==> src/rtl/fc_sched_if.sv <==
`default_nettype none
// ============================================================================
// Module      : fc_sched_if
// Description : Bundle of all fc_sched control, X buffer, X FIFO, W request
//               and completion signals.
//               master : viewed from the feed controller
//               slave  : viewed from the surrounding datapath / environment
//   start/cfg_*              : operation launch and configuration
//   busy/done                : operation status
//   xbuf_rd_*                : X buffer read port (1-cycle read latency)
//   x_fifo_*                 : X FIFO write port with vector markers
//   w_req_*                  : W burst request handshake
//   mat_end_last             : final-vector-end pulse from the synchronizer
// Revision    : 1.0 - initial release
// ============================================================================
interface fc_sched_if #(
    parameter int X_ADDR_WIDTH = 12,
    parameter int LEN_WIDTH    = 16
);
    logic                    start;
    logic [X_ADDR_WIDTH-1:0] cfg_x_base;
    logic [LEN_WIDTH-1:0]    cfg_x_len;
    logic [LEN_WIDTH-1:0]    cfg_n_passes;
    logic                    busy;
    logic                    done;

    logic                    xbuf_rd_en;
    logic [X_ADDR_WIDTH-1:0] xbuf_rd_addr;
    logic [8:0]              xbuf_rd_data;

    logic                    x_fifo_prog_full;
    logic                    x_fifo_wr_en;
    logic [8:0]              x_fifo_din;
    logic                    x_fifo_din_vec_begin;
    logic                    x_fifo_din_vec_end;
    logic                    x_fifo_din_last;

    logic                    w_req_valid;
    logic                    w_req_ready;
    logic [LEN_WIDTH-1:0]    w_req_len;

    logic                    mat_end_last;

    modport master (
        input  start, cfg_x_base, cfg_x_len, cfg_n_passes,
        input  xbuf_rd_data, x_fifo_prog_full, w_req_ready, mat_end_last,
        output busy, done, xbuf_rd_en, xbuf_rd_addr,
        output x_fifo_wr_en, x_fifo_din, x_fifo_din_vec_begin,
        output x_fifo_din_vec_end, x_fifo_din_last,
        output w_req_valid, w_req_len
    );

    modport slave (
        output start, cfg_x_base, cfg_x_len, cfg_n_passes,
        output xbuf_rd_data, x_fifo_prog_full, w_req_ready, mat_end_last,
        input  busy, done, xbuf_rd_en, xbuf_rd_addr,
        input  x_fifo_wr_en, x_fifo_din, x_fifo_din_vec_begin,
        input  x_fifo_din_vec_end, x_fifo_din_last,
        input  w_req_valid, w_req_len
    );
endinterface
`default_nettype wire

==> src/rtl/fc_sched.sv <==
`default_nettype none
// ============================================================================
// Module      : fc_sched
// Description : FC-layer feed controller. On start it replays the resident X
//               vector once per output pass into the X FIFO (with
//               vec_begin / vec_end / last markers), issues one W burst
//               request per pass, then waits for the final vector end from
//               the PE-array input stage before pulsing done.
// Ports       : clk  - clock, rising edge
//               rst  - synchronous active-high reset
//               bus  - fc_sched_if.master (control, X buffer read, X FIFO
//                      write, W request handshake, mat_end_last)
// Revision    : 1.0 - initial release
// ============================================================================
module fc_sched #(
    parameter int X_ADDR_WIDTH = 12,
    parameter int LEN_WIDTH    = 16
) (
    input  wire logic  clk,
    input  wire logic  rst,
    fc_sched_if.master bus
);

    localparam logic [1:0] c_ST_IDLE  = 2'd0;
    localparam logic [1:0] c_ST_RUN   = 2'd1;
    localparam logic [1:0] c_ST_DRAIN = 2'd2;

    // Address arithmetic is done in the wider of the two widths and then
    // truncated, giving modulo-2^X_ADDR_WIDTH wrap of x_base + elem_idx.
    localparam int c_SUM_W = (X_ADDR_WIDTH > LEN_WIDTH) ? X_ADDR_WIDTH : LEN_WIDTH;

    // ------------------------------------------------------------------
    // State and datapath registers
    // ------------------------------------------------------------------
    logic [1:0]              r_state;
    logic [1:0]              w_state_nxt;
    logic                    w_done_nxt;

    logic [X_ADDR_WIDTH-1:0] r_x_base;
    logic [LEN_WIDTH-1:0]    r_x_len;
    logic [LEN_WIDTH-1:0]    r_n_passes;
    logic [LEN_WIDTH-1:0]    r_elem_idx;
    logic [LEN_WIDTH-1:0]    r_pass_idx;
    logic [LEN_WIDTH-1:0]    r_wreq_cnt;
    logic                    r_end_seen;
    logic                    r_done;

    logic                    r_wr_en;
    logic                    r_vec_begin;
    logic                    r_vec_end;
    logic                    r_last;

    // ------------------------------------------------------------------
    // Combinational decode
    // ------------------------------------------------------------------
    logic                    w_cfg_zero;
    logic                    w_start_ok;
    logic                    w_in_run;
    logic                    w_x_pending;
    logic                    w_issue;
    logic [LEN_WIDTH-1:0]    w_len_m1;
    logic [LEN_WIDTH-1:0]    w_pass_m1;
    logic                    w_elem_end;
    logic                    w_pass_final;
    logic                    w_wreq_pending;
    logic                    w_wreq_valid;
    logic                    w_wreq_fire;
    logic                    w_x_done;
    logic                    w_w_done;
    logic                    w_end_now;
    logic [c_SUM_W-1:0]      w_addr_sum;

    assign w_cfg_zero     = (bus.cfg_x_len == '0) || (bus.cfg_n_passes == '0);
    assign w_start_ok     = (r_state == c_ST_IDLE) && bus.start;
    assign w_in_run       = (r_state == c_ST_RUN);

    assign w_len_m1       = r_x_len - LEN_WIDTH'(1);
    assign w_pass_m1      = r_n_passes - LEN_WIDTH'(1);
    assign w_elem_end     = (r_elem_idx == w_len_m1);
    assign w_pass_final   = (r_pass_idx == w_pass_m1);

    // pass_idx reaches n_passes exactly when every X read has been issued.
    assign w_x_pending    = (r_pass_idx < r_n_passes);
    // prog_full leaves at least 2 free entries, so gating the read strobe
    // combinationally lets only the single in-flight element land after it.
    assign w_issue        = w_in_run && w_x_pending && !bus.x_fifo_prog_full;

    assign w_wreq_pending = (r_wreq_cnt < r_n_passes);
    assign w_wreq_valid   = w_in_run && w_wreq_pending;
    assign w_wreq_fire    = w_wreq_valid && bus.w_req_ready;

    // "Done" includes work completing in this very cycle so the final issue
    // and the final W handshake can coincide with the move to DRAIN.
    assign w_x_done       = !w_x_pending  || (w_issue && w_elem_end && w_pass_final);
    assign w_w_done       = !w_wreq_pending || (w_wreq_fire && (r_wreq_cnt == w_pass_m1));
    assign w_end_now      = r_end_seen || bus.mat_end_last;

    assign w_addr_sum     = c_SUM_W'(r_x_base) + c_SUM_W'(r_elem_idx);

    // ------------------------------------------------------------------
    // Next-state / control
    // ------------------------------------------------------------------
    always_comb begin
        w_state_nxt = r_state;
        w_done_nxt  = 1'b0;
        case (r_state)
            c_ST_IDLE: begin
                if (bus.start) begin
                    if (w_cfg_zero) begin
                        // Degenerate operation: nothing to move, report at once.
                        w_done_nxt = 1'b1;
                    end else begin
                        w_state_nxt = c_ST_RUN;
                    end
                end
            end
            c_ST_RUN: begin
                if (w_x_done && w_w_done) begin
                    w_state_nxt = c_ST_DRAIN;
                end
            end
            c_ST_DRAIN: begin
                if (w_end_now) begin
                    w_state_nxt = c_ST_IDLE;
                    w_done_nxt  = 1'b1;
                end
            end
            default: begin
                w_state_nxt = c_ST_IDLE;
            end
        endcase
    end

    // ------------------------------------------------------------------
    // Sequential state
    // ------------------------------------------------------------------
    always_ff @(posedge clk) begin
        if (rst) begin
            r_state     <= c_ST_IDLE;
            r_done      <= 1'b0;
            r_x_base    <= '0;
            r_x_len     <= '0;
            r_n_passes  <= '0;
            r_elem_idx  <= '0;
            r_pass_idx  <= '0;
            r_wreq_cnt  <= '0;
            r_end_seen  <= 1'b0;
            r_wr_en     <= 1'b0;
            r_vec_begin <= 1'b0;
            r_vec_end   <= 1'b0;
            r_last      <= 1'b0;
        end else begin
            r_state <= w_state_nxt;
            r_done  <= w_done_nxt;

            if (w_start_ok && !w_cfg_zero) begin
                r_x_base   <= bus.cfg_x_base;
                r_x_len    <= bus.cfg_x_len;
                r_n_passes <= bus.cfg_n_passes;
                r_elem_idx <= '0;
                r_pass_idx <= '0;
                r_wreq_cnt <= '0;
                r_end_seen <= 1'b0;
            end else begin
                if (w_issue) begin
                    if (w_elem_end) begin
                        r_elem_idx <= '0;
                        r_pass_idx <= r_pass_idx + LEN_WIDTH'(1);
                    end else begin
                        r_elem_idx <= r_elem_idx + LEN_WIDTH'(1);
                    end
                end
                if (w_wreq_fire) begin
                    r_wreq_cnt <= r_wreq_cnt + LEN_WIDTH'(1);
                end
                if (bus.mat_end_last && (r_state != c_ST_IDLE)) begin
                    r_end_seen <= 1'b1;
                end
            end

            // Write strobe and markers travel one cycle behind the read so
            // they line up with the X buffer's read data.
            r_wr_en     <= w_issue;
            r_vec_begin <= w_issue && (r_elem_idx == '0);
            r_vec_end   <= w_issue && w_elem_end;
            r_last      <= w_issue && w_elem_end && w_pass_final;
        end
    end

    // ------------------------------------------------------------------
    // Outputs
    // ------------------------------------------------------------------
    assign bus.busy                 = (r_state != c_ST_IDLE);
    assign bus.done                 = r_done;
    assign bus.xbuf_rd_en           = w_issue;
    assign bus.xbuf_rd_addr         = w_addr_sum[X_ADDR_WIDTH-1:0];
    assign bus.x_fifo_wr_en         = r_wr_en;
    // Read data arrives in the write cycle; zero it when no write is active.
    assign bus.x_fifo_din           = r_wr_en ? bus.xbuf_rd_data : 9'd0;
    assign bus.x_fifo_din_vec_begin = r_vec_begin;
    assign bus.x_fifo_din_vec_end   = r_vec_end;
    assign bus.x_fifo_din_last      = r_last;
    assign bus.w_req_valid          = w_wreq_valid;
    assign bus.w_req_len            = r_x_len;

endmodule
`default_nettype wire

==> src/flat_wrapper.sv <==
// flat-port wrapper written by rule: the top's interface ports become plain ports
module fc_sched_flat 
#(
    parameter int X_ADDR_WIDTH = 12,
    parameter int LEN_WIDTH    = 16
)
  (clk, rst, bus_start, bus_cfg_x_base, bus_cfg_x_len, bus_cfg_n_passes, bus_xbuf_rd_data, bus_x_fifo_prog_full, bus_w_req_ready, bus_mat_end_last, bus_busy, bus_done, bus_xbuf_rd_en, bus_xbuf_rd_addr, bus_x_fifo_wr_en, bus_x_fifo_din, bus_x_fifo_din_vec_begin, bus_x_fifo_din_vec_end, bus_x_fifo_din_last, bus_w_req_valid, bus_w_req_len);
  fc_sched_if #(.X_ADDR_WIDTH(X_ADDR_WIDTH), .LEN_WIDTH(LEN_WIDTH)) bus_i ();
  input  wire logic clk;
  input  wire logic rst;
  input wire logic [$bits(bus_i.start)-1:0] bus_start;
  input wire logic [$bits(bus_i.cfg_x_base)-1:0] bus_cfg_x_base;
  input wire logic [$bits(bus_i.cfg_x_len)-1:0] bus_cfg_x_len;
  input wire logic [$bits(bus_i.cfg_n_passes)-1:0] bus_cfg_n_passes;
  input wire logic [$bits(bus_i.xbuf_rd_data)-1:0] bus_xbuf_rd_data;
  input wire logic [$bits(bus_i.x_fifo_prog_full)-1:0] bus_x_fifo_prog_full;
  input wire logic [$bits(bus_i.w_req_ready)-1:0] bus_w_req_ready;
  input wire logic [$bits(bus_i.mat_end_last)-1:0] bus_mat_end_last;
  output wire logic [$bits(bus_i.busy)-1:0] bus_busy;
  output wire logic [$bits(bus_i.done)-1:0] bus_done;
  output wire logic [$bits(bus_i.xbuf_rd_en)-1:0] bus_xbuf_rd_en;
  output wire logic [$bits(bus_i.xbuf_rd_addr)-1:0] bus_xbuf_rd_addr;
  output wire logic [$bits(bus_i.x_fifo_wr_en)-1:0] bus_x_fifo_wr_en;
  output wire logic [$bits(bus_i.x_fifo_din)-1:0] bus_x_fifo_din;
  output wire logic [$bits(bus_i.x_fifo_din_vec_begin)-1:0] bus_x_fifo_din_vec_begin;
  output wire logic [$bits(bus_i.x_fifo_din_vec_end)-1:0] bus_x_fifo_din_vec_end;
  output wire logic [$bits(bus_i.x_fifo_din_last)-1:0] bus_x_fifo_din_last;
  output wire logic [$bits(bus_i.w_req_valid)-1:0] bus_w_req_valid;
  output wire logic [$bits(bus_i.w_req_len)-1:0] bus_w_req_len;
  assign bus_i.start = bus_start;
  assign bus_i.cfg_x_base = bus_cfg_x_base;
  assign bus_i.cfg_x_len = bus_cfg_x_len;
  assign bus_i.cfg_n_passes = bus_cfg_n_passes;
  assign bus_i.xbuf_rd_data = bus_xbuf_rd_data;
  assign bus_i.x_fifo_prog_full = bus_x_fifo_prog_full;
  assign bus_i.w_req_ready = bus_w_req_ready;
  assign bus_i.mat_end_last = bus_mat_end_last;
  assign bus_busy = bus_i.busy;
  assign bus_done = bus_i.done;
  assign bus_xbuf_rd_en = bus_i.xbuf_rd_en;
  assign bus_xbuf_rd_addr = bus_i.xbuf_rd_addr;
  assign bus_x_fifo_wr_en = bus_i.x_fifo_wr_en;
  assign bus_x_fifo_din = bus_i.x_fifo_din;
  assign bus_x_fifo_din_vec_begin = bus_i.x_fifo_din_vec_begin;
  assign bus_x_fifo_din_vec_end = bus_i.x_fifo_din_vec_end;
  assign bus_x_fifo_din_last = bus_i.x_fifo_din_last;
  assign bus_w_req_valid = bus_i.w_req_valid;
  assign bus_w_req_len = bus_i.w_req_len;
  fc_sched #(.X_ADDR_WIDTH(X_ADDR_WIDTH), .LEN_WIDTH(LEN_WIDTH)) u_core (.clk(clk), .rst(rst), .bus(bus_i));
endmodule
==> config.mk <==
export PLATFORM = asap7
export DESIGN_NAME = fc_sched_flat
export DESIGN_NICKNAME = d
export VERILOG_FILES = /design/src/rtl/fc_sched_if.sv /design/src/rtl/fc_sched.sv /design/src/flat_wrapper.sv
export SDC_FILE = /design/constraint.sdc
export NUM_CORES = 1
export LEC_CHECK = 0
export ABC_CLOCK_PERIOD_IN_PS = 700
export BUFFER_PORTS_ARGS = -buffer_cell BUFx2_ASAP7_75t_R
export CAP_MARGIN = 15
export CORE_ASPECT_RATIO = 0.6
export CORE_UTILIZATION = 53
export CORNER = WC
export CTS_CLUSTER_SIZE = 25
export DETAILED_ROUTE_END_ITERATION = 12
export HOLD_SLACK_MARGIN = 5.0
export PLACE_DENSITY = 0.78
export SYNTH_ARGS = -nofsm -noshare
export SYNTH_HDL_FRONTEND = slang
export SYNTH_SLANG_ARGS = --single-unit
==> constraint.sdc <==
# times in ps, capacitances in fF
create_clock -name clk -period 700 [get_ports clk]
set_clock_uncertainty 15 [all_clocks]
set_input_delay 35 -clock clk [delete_from_list [all_inputs] [get_ports clk]]
set_output_delay 35 -clock clk [all_outputs]
set_load 2 [all_outputs]
# ---- After elaboration in Yosys (flattened, before gate mapping)
# Cells that the tools add are included.
dict set report op_classes {
  n_addsub 6
  order_cmp 2
  n_eq_ne 9
  muxes 11
  n_reduce_logical 28
}
# operator n
set op_table {}
lappend op_table {{adder 16 x 1 -> 16 bit (second input constant)} 3}
lappend op_table {{equality test 16 bit} 3}
lappend op_table {{logical NOT 16 bit} 3}
lappend op_table {{less-than comparator 16 bit} 2}
lappend op_table {{subtractor 16 x 1 -> 16 bit (second input constant)} 2}
lappend op_table {{2-to-1 mux 16 bit} 1}
lappend op_table {{adder 12 bit} 1}
lappend op_table {{logical AND 1 bit} 12}
lappend op_table {{2-to-1 mux 9 bit} 1}
lappend op_table {{2-to-1 mux 2 bit} 4}
lappend op_table {{inequality test 2 bit (second input constant)} 3}
lappend op_table {{case mux 2 bit (3 select lines)} 1}
lappend op_table {{logical NOT 1 bit} 4}
lappend op_table {{logical OR 1 bit} 4}
lappend op_table {{AND reduction 4 bit} 1}
lappend op_table {{2-to-1 mux 1 bit} 3}
lappend op_table {{equality test 2 x 1 -> 1 bit (second input constant)} 1}
lappend op_table {{equality test 2 bit (second input constant)} 1}
lappend op_table {{logical NOT 2 bit} 1}
lappend op_table {{inequality test 2 x 1 -> 1 bit (second input constant)} 1}
lappend op_table {{case mux 1 bit (2 select lines)} 1}
lappend op_table {{AND reduction 2 bit} 1}
lappend op_table {{nonzero test 2 bit} 1}
lappend op_table {{OR reduction 2 bit} 1}
dict set report word_totals {
  register_bits 100
  in_bits 59
  output_inout_bits 45
}

# ---- Longest topological paths before layout
# Gate-level depths: netlist of run 1.
dict set report depth {
  depth_word 9
  depth_mapped 13
}

# ---- Least setup slack after synthesis of run 1
# OpenSTA, ideal clock, no wires.
dict set report synth_path {
  path_kind {register -> output}
  start {register u_core.r_elem_idx[1]}
  end {output bus_xbuf_rd_addr[10]}
  t_arrival_ps 652.4
  slack_ps -2.4
  stages_incl_launch_ff 14
  path_buffers 0
  path_cell_list {DFFHQNx1 > INVx1 > FAx1 > INVx1 > FAx1 > MAJx2 > MAJx2 > MAJx2 > MAJx2 > MAJx2 > MAJx2 > FAx1 > XNOR2x2 > XNOR2x2}
}
dict set report synth_via {
  elab_chain_cells 1
}
# element line
set synth_rtl {}
lappend synth_rtl {{start, declared} fc_sched.sv:42} ;# logic [LEN_WIDTH-1:0] r_elem_idx;
lappend synth_rtl {{start signal, assigned} fc_sched.sv:170} ;# r_elem_idx <= r_elem_idx + LEN_WIDTH'(1);
lappend synth_rtl {{adder 12 bit} fc_sched.sv:98} ;# assign w_addr_sum = c_SUM_W'(r_x_base) + c_SUM_W'(r_elem_idx);
lappend synth_rtl {{end, declared} flat_wrapper.sv:22} ;# output wire logic [$bits(bus_i.xbuf_rd_addr)-1:0] bus_xbuf_rd_addr;
# No other way between the ends.

# ---- Worst setup path after layout of run 1
dict set report layout_path {
  start {register u_core.r_x_base[0]}
  end {output bus_xbuf_rd_addr[10]}
}
dict set report layout_via {
  elab_chain_cells 1
}
# element line
set layout_rtl {}
lappend layout_rtl {{start, declared} fc_sched.sv:39} ;# logic [X_ADDR_WIDTH-1:0] r_x_base;
lappend layout_rtl {{start signal, assigned} fc_sched.sv:157} ;# r_x_base <= bus.cfg_x_base;
lappend layout_rtl {{adder 12 bit} fc_sched.sv:98}
# No other way between the ends.

==> summary.md, run 1 <==
| Metric | Value |
|---|---|
| Run status | finished, violations left |
| Failing checks | setup timing |
| M3 Use GR | 0.181 |
| Share of cells above drive strength 1 | 0.506 |
| Worst reg-to-reg path cell count | 9 |
| Worst Setup End Kind | primary output |
| Final Non-Filler Cells | 1,082 |
| GR peak layer | M2 |
| Initial Utilization | 0.545 |
| Tcrit/Tclk final | 1.17 |
| Largest net degree at the start of global routing | 54 |
| Cells along the critical path | NOR2x1 -> FAx1 -> INVx1 -> FAx1 -> MAJx2 -> MAJx2 -> MAJx2 -> MAJx2 -> MAJx2 -> MAJx2 -> FAx1 -> XNOR2x2 -> XNOR2x2 -> BUFx6f |
| CP Launch Type | flop |
| Clock-pin slew on the worst setup and hold paths | 48 ps |
| First-pass GRT wire length | 3590 um |
| Syn Inst Count | 834 |
| Placed cell count | 963 |
| Leak | 1.54 uW |
| Syn_area_per_cell | 0.123 um2 |
| RSZ-0062 raised after global routing | yes |
| DRC errors left | 0 |
| Hold Path Class | input pin to flop |
| Compound-gate portion of the synthesized area | 0.195 |
| Crit Path Category | flop to primary output |
| Global placement routability congestion | 0.582 |
| Total core area | 189 um2 |
| Avg Vias per Cell | 7.57 |
| Routing usage on M2 | 0.291 |
| ANT nets after route | 0 |
| WHS | 14.0 ps |
| Ant. Diodes | 0 |
| Max-slew headroom | 0.309 |
| DIE WIDTH | 20.0 um |
| Tightest Pin Transition | 221 ps |
| Yosys cell types | 38 |
| Ports | 104 |
| CP max-delay cell | DFFHQNx1 |
| Crit-path most repeated cell | MAJx2 |
| Final Net Count | 1,062 |
| Most frequent cells after synthesis | BUFx2, DFFHQNx1, INVx1 |
| Crit path max fanout | 2 |
| WL M3 | 931 um |
| Worst-Skew Late Latency | 101 ps |
| Vert. Die Dim | 12.8 um |
| Pre-Repair DR Iteration Count | 4 |
| Worst path max stage delay | 92 ps |
| RR Startpoint | u_core.bus.w_req_len[5]$_SDFFE_PP0P_ |
| Die area | 256 um2 |
| CTS max path bufs | 2 |
| Clock sink count | 100 |
| Synth async-reset ratio | 0 |
| Global route overflow | 0 |
| Top achievable clock speed | 1220 MHz |
| Yosys reg bits | 100 |
| Routed wl M4 | 350 um |
| Post-synthesis adder-cell area fraction | 0.0296 |
| Prevailing post-synth register cell | DFFHQNx1 |
| Net Count, Synth | 897 |
| Worst EP required | 650 ps |
| Critical Path Source | u_core.r_x_base[0]$_SDFFE_PP0P_ |
| P&R area growth vs syn | 16.2% |
| Slew Viols, Final | 0 |
| Register Area | 29.2 um2 |
| CTS Root Cell | BUFx4 |
| 1st-iter DRT viols | 165 |
| Wl on M2 | 987 um |
| Fin worst setup slack | -118 ps |
| Routed len/inst | 2.15 um |
| Max-cap violation count | 0 |
| # port buffers | 103 |
| Worst reg2reg setup slack | 12 ps |
| Post-synth top area share | 0.284 |
| Power density cells | 3390 nW/um2 |
| Setup violators final | 4 |
| Min Tclk post-route | 818 ps |
| Arrival @ worst endpoint | 768 ps |
| Area leader, netlist | DFFHQNx1 |
| Vias in the first global route | 7,191 |
| Mapped Area | 103 um2 |
| Multi-input logic area | 62.9 um2 |
| DP HPWL | 1700 um |
| Hold depth | 4 |
| Yosys warnings | 1 |
| H-tree depth | 3 |
| Synth area leaders | DFFHQNx1, XNOR2x2, BUFx2 |
| Min-delay src | bus_cfg_x_base[9] |
| Post-synthesis sequential area ratio | 0.284 |
| Main combinational cell family by area after synthesis | simple AND/OR/NAND/NOR gates |
| Total number of vias | 8,186 |
| Hold Path End | u_core.r_x_base[9]$_SDFFE_PP0P_ |
| Hold Vio Cnt, Final | 0 |
| CTS tree | done |
| FILL cells | 922 |
| Pre-CTS setup slack | -2.61 ps |
| Post-synthesis simple-gate area fraction | 0.248 |
| DRT Wirelength | 2330 um |
| Xor/xnor cell area share of the yosys netlist | 0.136 |
| M4 Use GR | 0.0435 |
| Max rail drop VDD | 0.00137 V |
| Worst r2r dst | u_core.r_pass_idx[15]$_SDFFE_PP0P_ |
| CTS Buf Count | 9 |
| Total GRT Usage | 0.109 |
| Std-Cell Rows | 39 |
[cell type report]
type / count / area share
Clock buffer: 14 / 0.0155
Clock inverter: 2 / 0.00354
Inverter: 77 / 0.0286
Multi-Input combinational cell: 553 / 0.527
Sequential cell: 100 / 0.244
Tap cell: 78 / 0.0190
Timing Repair Buffer: 258 / 0.162
[repair_timing]
| action | 4_1_cts | 5_1_grt |
|---|---|---|
| pin swaps | 3 | 10 |
| endpoints found under the hold margin | 53 | 0 |
| setup endpoints to repair | 4 | 9 |
| hold buffers | 98 | 0 |
| setup buffers | 2 | 4 |
| resized for setup | 6 | 9 |
[flip-flops by register name (all words and copies together) (netlist names)]
signal	count
u_core.r_wreq_cnt	16
u_core.r_x_base	12
u_core.bus.x_fifo_wr_en	1
u_core.bus.x_fifo_din_vec_begin	1
u_core.bus.x_fifo_din_last	1
u_core.r_state	2
u_core.bus.x_fifo_din_vec_end	1
u_core.bus.done	1
u_core.bus.w_req_len	16
u_core.r_pass_idx	16
u_core.r_n_passes	16
u_core.r_elem_idx	16
u_core.r_end_seen	1
[routing by layer]
metal | part of all wire | up-vias
M7 | 0 | -
M6 | 0 | 0
M5 | 0.024 | 0
M4 | 0.15 | 82
M3 | 0.40 | 618
M2 | 0.42 | 4320
M1 | - | 3166
[worst max-delay path, delay by kind of cell, from the launching register on]
family / cells / cell delay [ps]
simple gates: 1 / 28
buf+inv: 2 / 50
xor+xnor: 2 / 108
flops: 1 / 92
fa+ha+maj: 9 / 388
[worst max path at each step]
stage | end | slack [ps]
CTS | bus_xbuf_rd_addr[10] | -118
finish | bus_xbuf_rd_addr[10] | -118
floorplan | bus_xbuf_rd_addr[10] | 13
global placement | bus_xbuf_rd_addr[10] | 1
detailed placement | bus_xbuf_rd_addr[10] | -3
global route | bus_xbuf_rd_addr[10] | -141
[metrics by stage]
step	power (uW)	util	cell area (um2)	setup TNS, ps
after detailed placement	312	0.577	109	-2.61
after CTS	402	0.628	119	-303
after global routing	417	0.633	119	-439
final	405	0.633	119	-326
after floorplan	292	-	103	0
after global placement	311	0.577	109	0
[cells by family (layout without fill, tap and decap cells)]
| kind of cell | count (synthesis) | count (layout) |
|---|---|---|
| compound gates | 176 | 176 |
| simple gates | 269 | 269 |
| flops | 100 | 100 |
| xor+xnor | 87 | 87 |
| fa+ha+maj | 21 | 21 |
| buf+inv | 181 | 351 |
[power by group]
group          leakage (uW)  internal, uW  switching (uW)
registers             0.264           147            12.5
clock network        0.0374          40.5            46.7
logic                  1.24          86.9            70.3
total                  1.54           274             130
[layout by cell type, fill, tap and decap left out, drive strengths merged, types with 3 or more instances in the layout]
cell type	instances
OR2	16
AOI211	4
AOI22	3
OR5	12
NAND2	46
NAND3	4
FA	4
OAI21	22
OA211	60
OR3	29
XNOR2	61
OR4	23
OAI22	4
INV	78
AND4	17
AND3	53
MAJ	17
AND2	38
NOR3	7
NOR2	17
AO22	7
BUF	272
OA21	5
AO21	53
AOI21	8
DFFHQN	100
AND5	7
XOR2	26
No activity file was read; power rests on OpenSTA's default activity.
==> inputs of run 2 (changes only) <==
CORE_UTILIZATION = 34   (was 53)
PLACE_DENSITY = unset   (was 0.78)
==> run 2 against run 1 <==
Against the previous run: final area decreased by 2.5%; critical path type unchanged; via count down 2.9%; cell count decreased by 2.7%; non-clock buffer count down 49; the run still ends with setup timing unresolved; sequential power hardly changed; critical endpoint unchanged.
==> summary.md, run 2 (synthesis gave the netlist of run 1 again) <==
| Metric | Value |
|---|---|
| Initial Utilization | 0.347 (was 0.545) |
| RR Startpoint | u_core.bus.w_req_len[1]$_SDFFE_PP0P_ (was u_core.bus.w_req_len[5]$_SDFFE_PP0P_) |
| CTS tree | done (unchanged) |
| Tcrit/Tclk final | 1.14 (was 1.17) |
| Routed wl M4 | 262 um (was 350 um) |
| P&R area growth vs syn | 13.3% (was 16.2%) |
| Global placement routability congestion | 0.560 (was 0.582) |
| Pre-Repair DR Iteration Count | 4 (unchanged) |
| # port buffers | 103 (unchanged) |
| Leak | 1.49 uW (was 1.54 uW) |
| Placement Cell Area | 110 um2 (was 109 um2) |
| Finished Cell Area | 116 um2 (was 119 um2) |
| Hold Vio Cnt, Final | 0 (unchanged) |
| Worst-Skew Late Latency | 84 ps (was 101 ps) |
| Most common cell after layout, fill and taps aside | BUFx2 (unchanged) |
| Power density cells | 3640 nW/um2 (was 3390 nW/um2) |
| Worst r2r dst | u_core.r_pass_idx[7]$_SDFFE_PP0P_ (was u_core.r_pass_idx[15]$_SDFFE_PP0P_) |
| Die area | 378 um2 (was 256 um2) |
| Min-delay src | bus_cfg_x_base[5] (was bus_cfg_x_base[9]) |
| Run status | finished, violations left (unchanged) |
| Largest net degree at the start of global routing | 54 (unchanged) |
| Ant. Diodes | 0 (unchanged) |
| Worst EP required | 650 ps (about the same) |
| Wl on M2 | 1170 um (was 987 um) |
| ANT nets after route | 0 (unchanged) |
| Crit path max fanout | 2 (unchanged) |
| Avg Vias per Cell | 7.55 (was 7.57) |
| RSZ-0062 raised after global routing | yes (unchanged) |
| Final Net Count | 1,013 (was 1,062) |
| Clock-pin slew on the worst setup and hold paths | 30 ps (was 48 ps) |
| Setup violators final | 4 (unchanged) |
| Total number of vias | 7,950 (was 8,186) |
| Max-cap violation count | 0 (unchanged) |
| H-tree depth | 3 (unchanged) |
| Hold Path Class | input pin to flop (unchanged) |
| CTS Root Cell | BUFx8 (was BUFx4) |
| Min Tclk post-route | 797 ps (was 818 ps) |
| Vias in the first global route | 7,026 (was 7,191) |
| Vert. Die Dim | 15.5 um (was 12.8 um) |
| DIE WIDTH | 24.4 um (was 20.0 um) |
| First-pass GRT wire length | 3790 um (was 3590 um) |
| Max-slew headroom | 0.249 (was 0.309) |
| FILL cells | 1,467 (was 922) |
| Tightest Pin Transition | 240 ps (was 221 ps) |
| Failing checks | setup timing (unchanged) |
| CP Launch Type | flop (unchanged) |
| CTS max path bufs | 2 (unchanged) |
| Ports | 104 (unchanged) |
| CTS Buf Count | 9 (unchanged) |
| 1st-iter DRT viols | 158 (was 165) |
| Commonest non-fill, non-tap cells in the layout | BUFx2, DFFHQNx1, INVx1 (unchanged) |
| Hold Path End | u_core.r_x_base[5]$_SDFFE_PP0P_ (was u_core.r_x_base[9]$_SDFFE_PP0P_) |
| Total GRT Usage | 0.0798 (was 0.109) |
| Fin worst setup slack | -96.5 ps (was -118 ps) |
| Max rail drop VDD | 0.00150 V (was 0.00137 V) |
| Pre-CTS setup slack | -8.10 ps (was -2.61 ps) |
| Routed len/inst | 2.35 um (was 2.15 um) |
| Slew Viols, Final | 0 (unchanged) |
| Worst reg-to-reg path cell count | 10 (was 9) |
| Top achievable clock speed | 1260 MHz (was 1220 MHz) |
| Share of cells above drive strength 1 | 0.479 (was 0.506) |
| Clock sink count | 100 (unchanged) |
| Worst reg2reg setup slack | 11 ps (was 12 ps) |
| Arrival @ worst endpoint | 747 ps (was 768 ps) |
| Hold depth | 3 (was 4) |
| Global route overflow | 0 (unchanged) |
| Total core area | 296 um2 (was 189 um2) |
| DP HPWL | 1920 um (was 1700 um) |
| Crit Path Category | flop to primary output (unchanged) |
| Std-Cell Rows | 49 (was 39) |
| WL M3 | 965 um (was 931 um) |
| DRC errors left | 0 (unchanged) |
| Worst Setup End Kind | primary output (unchanged) |
| DRT Wirelength | 2480 um (was 2330 um) |
-- run 2: changes by cell type in the layout (fill, tap and decap cells not counted), sizes merged --
| cell | delta |
|---|---|
| CKINVDC | -1 |
| BUF | -48 |
-- run 2: metal layers --
layer  GRT usage  vias up  part of all wire
M1             -     3067                 -
M2         0.217     4297              0.47
M3         0.125      505              0.39
M4        0.0316       81              0.11
M5        0.0217        0             0.031
M6             0        0                 0
M7             0        -                 0
-- run 2: area by class of cell --
type	count	area [um2]	area share
multi-input cells	553	62.8	0.539
flip-flops and latches	100	29.2	0.250
repair buffers	209	15.5	0.133
inverters	77	3.41	0.0293
well taps	98	2.86	0.0245
clock buffers	15	2.73	0.0234
clock inverters	1	0.0729	0.000626
-- run 2: timing repair --
| action | 4_1_cts | 5_1_grt |
|---|---|---|
| gates cloned | 0 | 0 |
| hold buffers | 48 | 0 |
| setup buffers | 0 | 1 |
| pin swaps | 2 | 0 |
| endpoints found under the setup margin | 4 | 8 |
| endpoints found under the hold margin | 49 | 0 |
| gates resized for setup | 6 | 2 |
-- run 2: where the power goes --
group	internal, uW	total [uW]	switching (uW)
Sequential	148	160	12.2
Clock	60.3	108	47.6
Combinational	83.8	156	70.7
-- run 2: worst max path at each step --
| stage | end | startpoint | slack (ps) | cells after the start |
|---|---|---|---|---|
| final | bus_xbuf_rd_addr[10] | u_core.r_elem_idx[0]$_SDFFE_PP0P_ | -97 | 14 |
| after global routing | bus_xbuf_rd_addr[10] | u_core.r_elem_idx[0]$_SDFFE_PP0P_ | -122 | 14 |
| after CTS | bus_xbuf_rd_addr[10] | u_core.r_elem_idx[0]$_SDFFE_PP0P_ | -99 | 14 |
| after detailed placement | bus_xbuf_rd_addr[10] | u_core.r_elem_idx[0]$_SDFFE_PP0P_ | -8 | 14 |
| after global placement | bus_xbuf_rd_addr[10] | u_core.r_x_base[0]$_SDFFE_PP0P_ | -7 | 14 |
| after floorplan | bus_xbuf_rd_addr[10] | u_core.r_elem_idx[1]$_SDFFE_PP0P_ | 13 | 13 |
-- run 2: worst max-delay path: stages (launching register included) --
cell and delay (ps):
DFFHQNx1 87, NOR2x1 28, FAx1 29, INVx1 25
FAx1 38, MAJx2 53, MAJx2 46, MAJx2 45
MAJx2 46, MAJx2 45, MAJx2 51, FAx1 37
XNOR2x2 64, XNOR2x2 45, BUFx6f 25
-- run 2: through the flow --
step	total power, uW	TNS (ps)	hold WS (ps)	utilization	std cells
floorplan	292	0	33.9	-	834
global placement	315	-7.45	64.0	0.370	988
detailed placement	315	-8.10	64.1	0.370	988
CTS	424	-234	8.45	0.392	1052
global route	437	-327	6.92	0.393	1053
finish	424	-223	11.1	0.393	1053
==> inputs of run 3 (changes only) <==
ABC_CLOCK_PERIOD_IN_PS = 920   (was 700)
RECOVER_POWER = 50   (was unset)
clock period = 920 ps   (was 700 ps; I/O delays follow)
==> run 3 against run 2 <==
Against the previous run: the flow finishes with violations (slew limit); routed wire length decreased by 2.4%; sequential power decreased by 23%; largest cell class unchanged; power decreased by 27%; highest routed layer unchanged; worst hold slack about the same; worst setup slack improved by 160 ps.
==> summary.md, run 3 (synthesis gave the netlist of run 1 again) <==
| Metric | Value |
|---|---|
| DP HPWL | 1830 um (was 1920 um) |
| Total GRT Usage | 0.0765 (was 0.0798) |
| Critical Path Source | u_core.r_elem_idx[1]$_SDFFE_PP0P_ (was u_core.r_elem_idx[0]$_SDFFE_PP0P_) |
| End point of the critical path | bus_xbuf_rd_addr[10] (unchanged) |
| Arrival @ worst endpoint | 799 ps (was 747 ps) |
| Max-cap violation count | 0 (unchanged) |
| 1st-iter DRT viols | 186 (was 158) |
| Worst EP required | 859 ps (was 650 ps) |
| Largest net degree at the start of global routing | 54 (unchanged) |
| Run status | finished, violations left (unchanged) |
| RSZ-0062 raised after global routing | no (was yes) |
| Final Non-Filler Cells | 997 (was 1,053) |
| First-pass GRT wire length | 3630 um (was 3790 um) |
| Vias in the first global route | 6,682 (was 7,026) |
| Hold depth | 4 (was 3) |
| RR Startpoint | u_core.bus.w_req_len[1]$_SDFFE_PP0P_ (unchanged) |
| Comb pwr share | 0.359 (was 0.367) |
| Ant. Diodes | 0 (unchanged) |
| Total number of vias | 7,676 (was 7,950) |
| Std-Cell Rows | 49 (unchanged) |
| Switch share | 0.310 (was 0.308) |
| Routed len/inst | 2.43 um (was 2.35 um) |
| Worst-Skew Late Latency | 81 ps (was 84 ps) |
| Share of power burned in registers | 0.400 (was 0.378) |
| Most common cell after layout, fill and taps aside | BUFx2 (unchanged) |
| Total Power | 311 uW (was 424 uW) |
| Setup Total Neg Slack | 0 ps (was -223 ps) |
| CTS tree | done (unchanged) |
| Pint | 213 uW (was 292 uW) |
| Initial Utilization | 0.347 (unchanged) |
| Pre-Repair DR Iteration Count | 4 (unchanged) |
| Hold Vio Cnt, Final | 0 (unchanged) |
| Global placement routability congestion | 0.547 (was 0.560) |
| Finished Cell Area | 112 um2 (was 116 um2) |
| Clk pwr share | 0.241 (was 0.255) |
| Commonest non-fill, non-tap cells in the layout | BUFx2, DFFHQNx1, INVx1 (unchanged) |
| Setup violators final | 0 (was 4) |
| Min Tclk post-route | 860 ps |
| CTS max path bufs | 2 (unchanged) |
| Switching power | 96.2 uW (was 130 uW) |
| Hold Path Class | input pin to flop (unchanged) |
| Clock-pin slew on the worst setup and hold paths | 28 ps (was 30 ps) |
| Global route overflow | 0 (unchanged) |
| FILL cells | 1,438 (was 1,467) |
| DIE WIDTH | 24.4 um (unchanged) |
| # port buffers | 103 (unchanged) |
| WHS | 11.0 ps (was 11.1 ps) |
| Clock sink count | 100 (unchanged) |
| DRT Wirelength | 2420 um (was 2480 um) |
| Avg Vias per Cell | 7.70 (was 7.55) |
| Share of cells above drive strength 1 | 0.443 (was 0.479) |
| CP Launch Type | flop (unchanged) |
| Slew Viols, Final | 54 (was 0) |
| Top achievable clock speed | 1160 MHz |
| Post-CTS Setup Inserts | 0 (unchanged) |
| Worst r2r dst | u_core.r_pass_idx[7]$_SDFFE_PP0P_ (unchanged) |
| WL M3 | 965 um (unchanged) |
| Placement Cell Area | 106 um2 (was 110 um2) |
| Ports | 104 (unchanged) |
| Routed wl M4 | 239 um (was 262 um) |
| Worst reg2reg setup slack | 156 ps (was 11 ps) |
| Max-slew headroom | -0.0489 (was 0.249) |
| P&R area growth vs syn | 8.68% (was 13.3%) |
| H-tree depth | 3 (unchanged) |
| Worst reg-to-reg path cell count | 10 (unchanged) |
| Placed cell count | 938 (was 988) |
| Vert. Die Dim | 15.5 um (unchanged) |
| Final Net Count | 959 (was 1,013) |
| CTS Root Cell | BUFx8 (unchanged) |
| Die area | 378 um2 (unchanged) |
| Tightest Pin Transition | 336 ps (was 240 ps) |
| ANT nets after route | 0 (unchanged) |
| Worst Setup End Kind | primary output (unchanged) |
| Power density cells | 2780 nW/um2 (was 3640 nW/um2) |
| Leak | 1.40 uW (was 1.49 uW) |
| Tcrit/Tclk final | 0.935 |
| Max rail drop VDD | 0.00101 V (was 0.00150 V) |
| Wl on M2 | 1150 um (was 1170 um) |
| Failing checks | slew limit (was setup timing) |
| CTS Buf Count | 9 (unchanged) |
| Crit path max fanout | 4 (was 2) |
| DRC errors left | 0 (unchanged) |
| Total core area | 296 um2 (unchanged) |
| Crit Path Category | flop to primary output (unchanged) |
[run 3: worst max-delay path: stages, from the launching register on]
cell and delay, ps:
DFFHQNx1 97, INVx1 50, FAx1 36, INVx1 27, FAx1 37, MAJx2 53, MAJx2 48, MAJx2 46
MAJx2 48, MAJx2 46, MAJx2 50, FAx1 39, XNOR2x2 66, XNOR2x2 43, BUFx2 30
[run 3: power groups by stage]
| stage | Clock [uW] | Sequential, uW | Combinational [uW] |
|---|---|---|---|
| after floorplan | 0 | 124 | 99.0 |
| after global placement | 0 | 128 | 108 |
| after detailed placement | 0 | 128 | 108 |
| after CTS | 75.0 | 124 | 111 |
| after global routing | 78.4 | 125 | 117 |
| final | 74.7 | 124 | 111 |
[run 3: area by class of cell]
type	instances	area (um2)	share of cell area
multi-input combinational	553	62.6	0.560
sequential	100	29.2	0.261
timing repair buffer	155	11.3	0.101
inverter	77	3.38	0.0303
tap	98	2.86	0.0256
clock buffer	14	2.43	0.0218
[run 3: how the worst min path moves through the flow]
stage                              startpoint                            endpoint  slack, ps
6_report                            bus_start          u_core.bus.done$_SDFF_PP0_         11
3_5_place_dp   u_core.r_end_seen$_SDFFE_PP0P_      u_core.r_end_seen$_SDFFE_PP0P_         64
3_3_place_gp   u_core.r_end_seen$_SDFFE_PP0P_      u_core.r_end_seen$_SDFFE_PP0P_         63
2_1_floorplan                bus_mat_end_last      u_core.r_end_seen$_SDFFE_PP0P_         45
5_1_grt                  bus_cfg_n_passes[15]  u_core.r_n_passes[15]$_SDFFE_PP0P_          9
4_1_cts                   bus_cfg_n_passes[2]   u_core.r_n_passes[2]$_SDFFE_PP0P_          5
[run 3: layer usage]
layer | vias up | track usage | part of all wire
M6 | 0 | 0 | 0
M2 | 4186 | 0.213 | 0.48
M3 | 461 | 0.122 | 0.40
M4 | 71 | 0.0256 | 0.099
M7 | - | 0 | 0
M5 | 0 | 0.0182 | 0.026
M1 | 2958 | - | -
[run 3: metrics by stage]
stage,util,setup WS (ps)
3_5_place_dp,0.358,150
3_3_place_gp,0.358,154
4_1_cts,0.376,57.1
2_1_floorplan,-,207
5_1_grt,0.377,28.2
6_report,0.377,59.6
[run 3: timing repair]
item	4_1_cts	5_1_grt
hold buffers	40	5
setup endpoints to repair	0	0
gates resized for setup	0	0
hold endpoints to repair	40	5
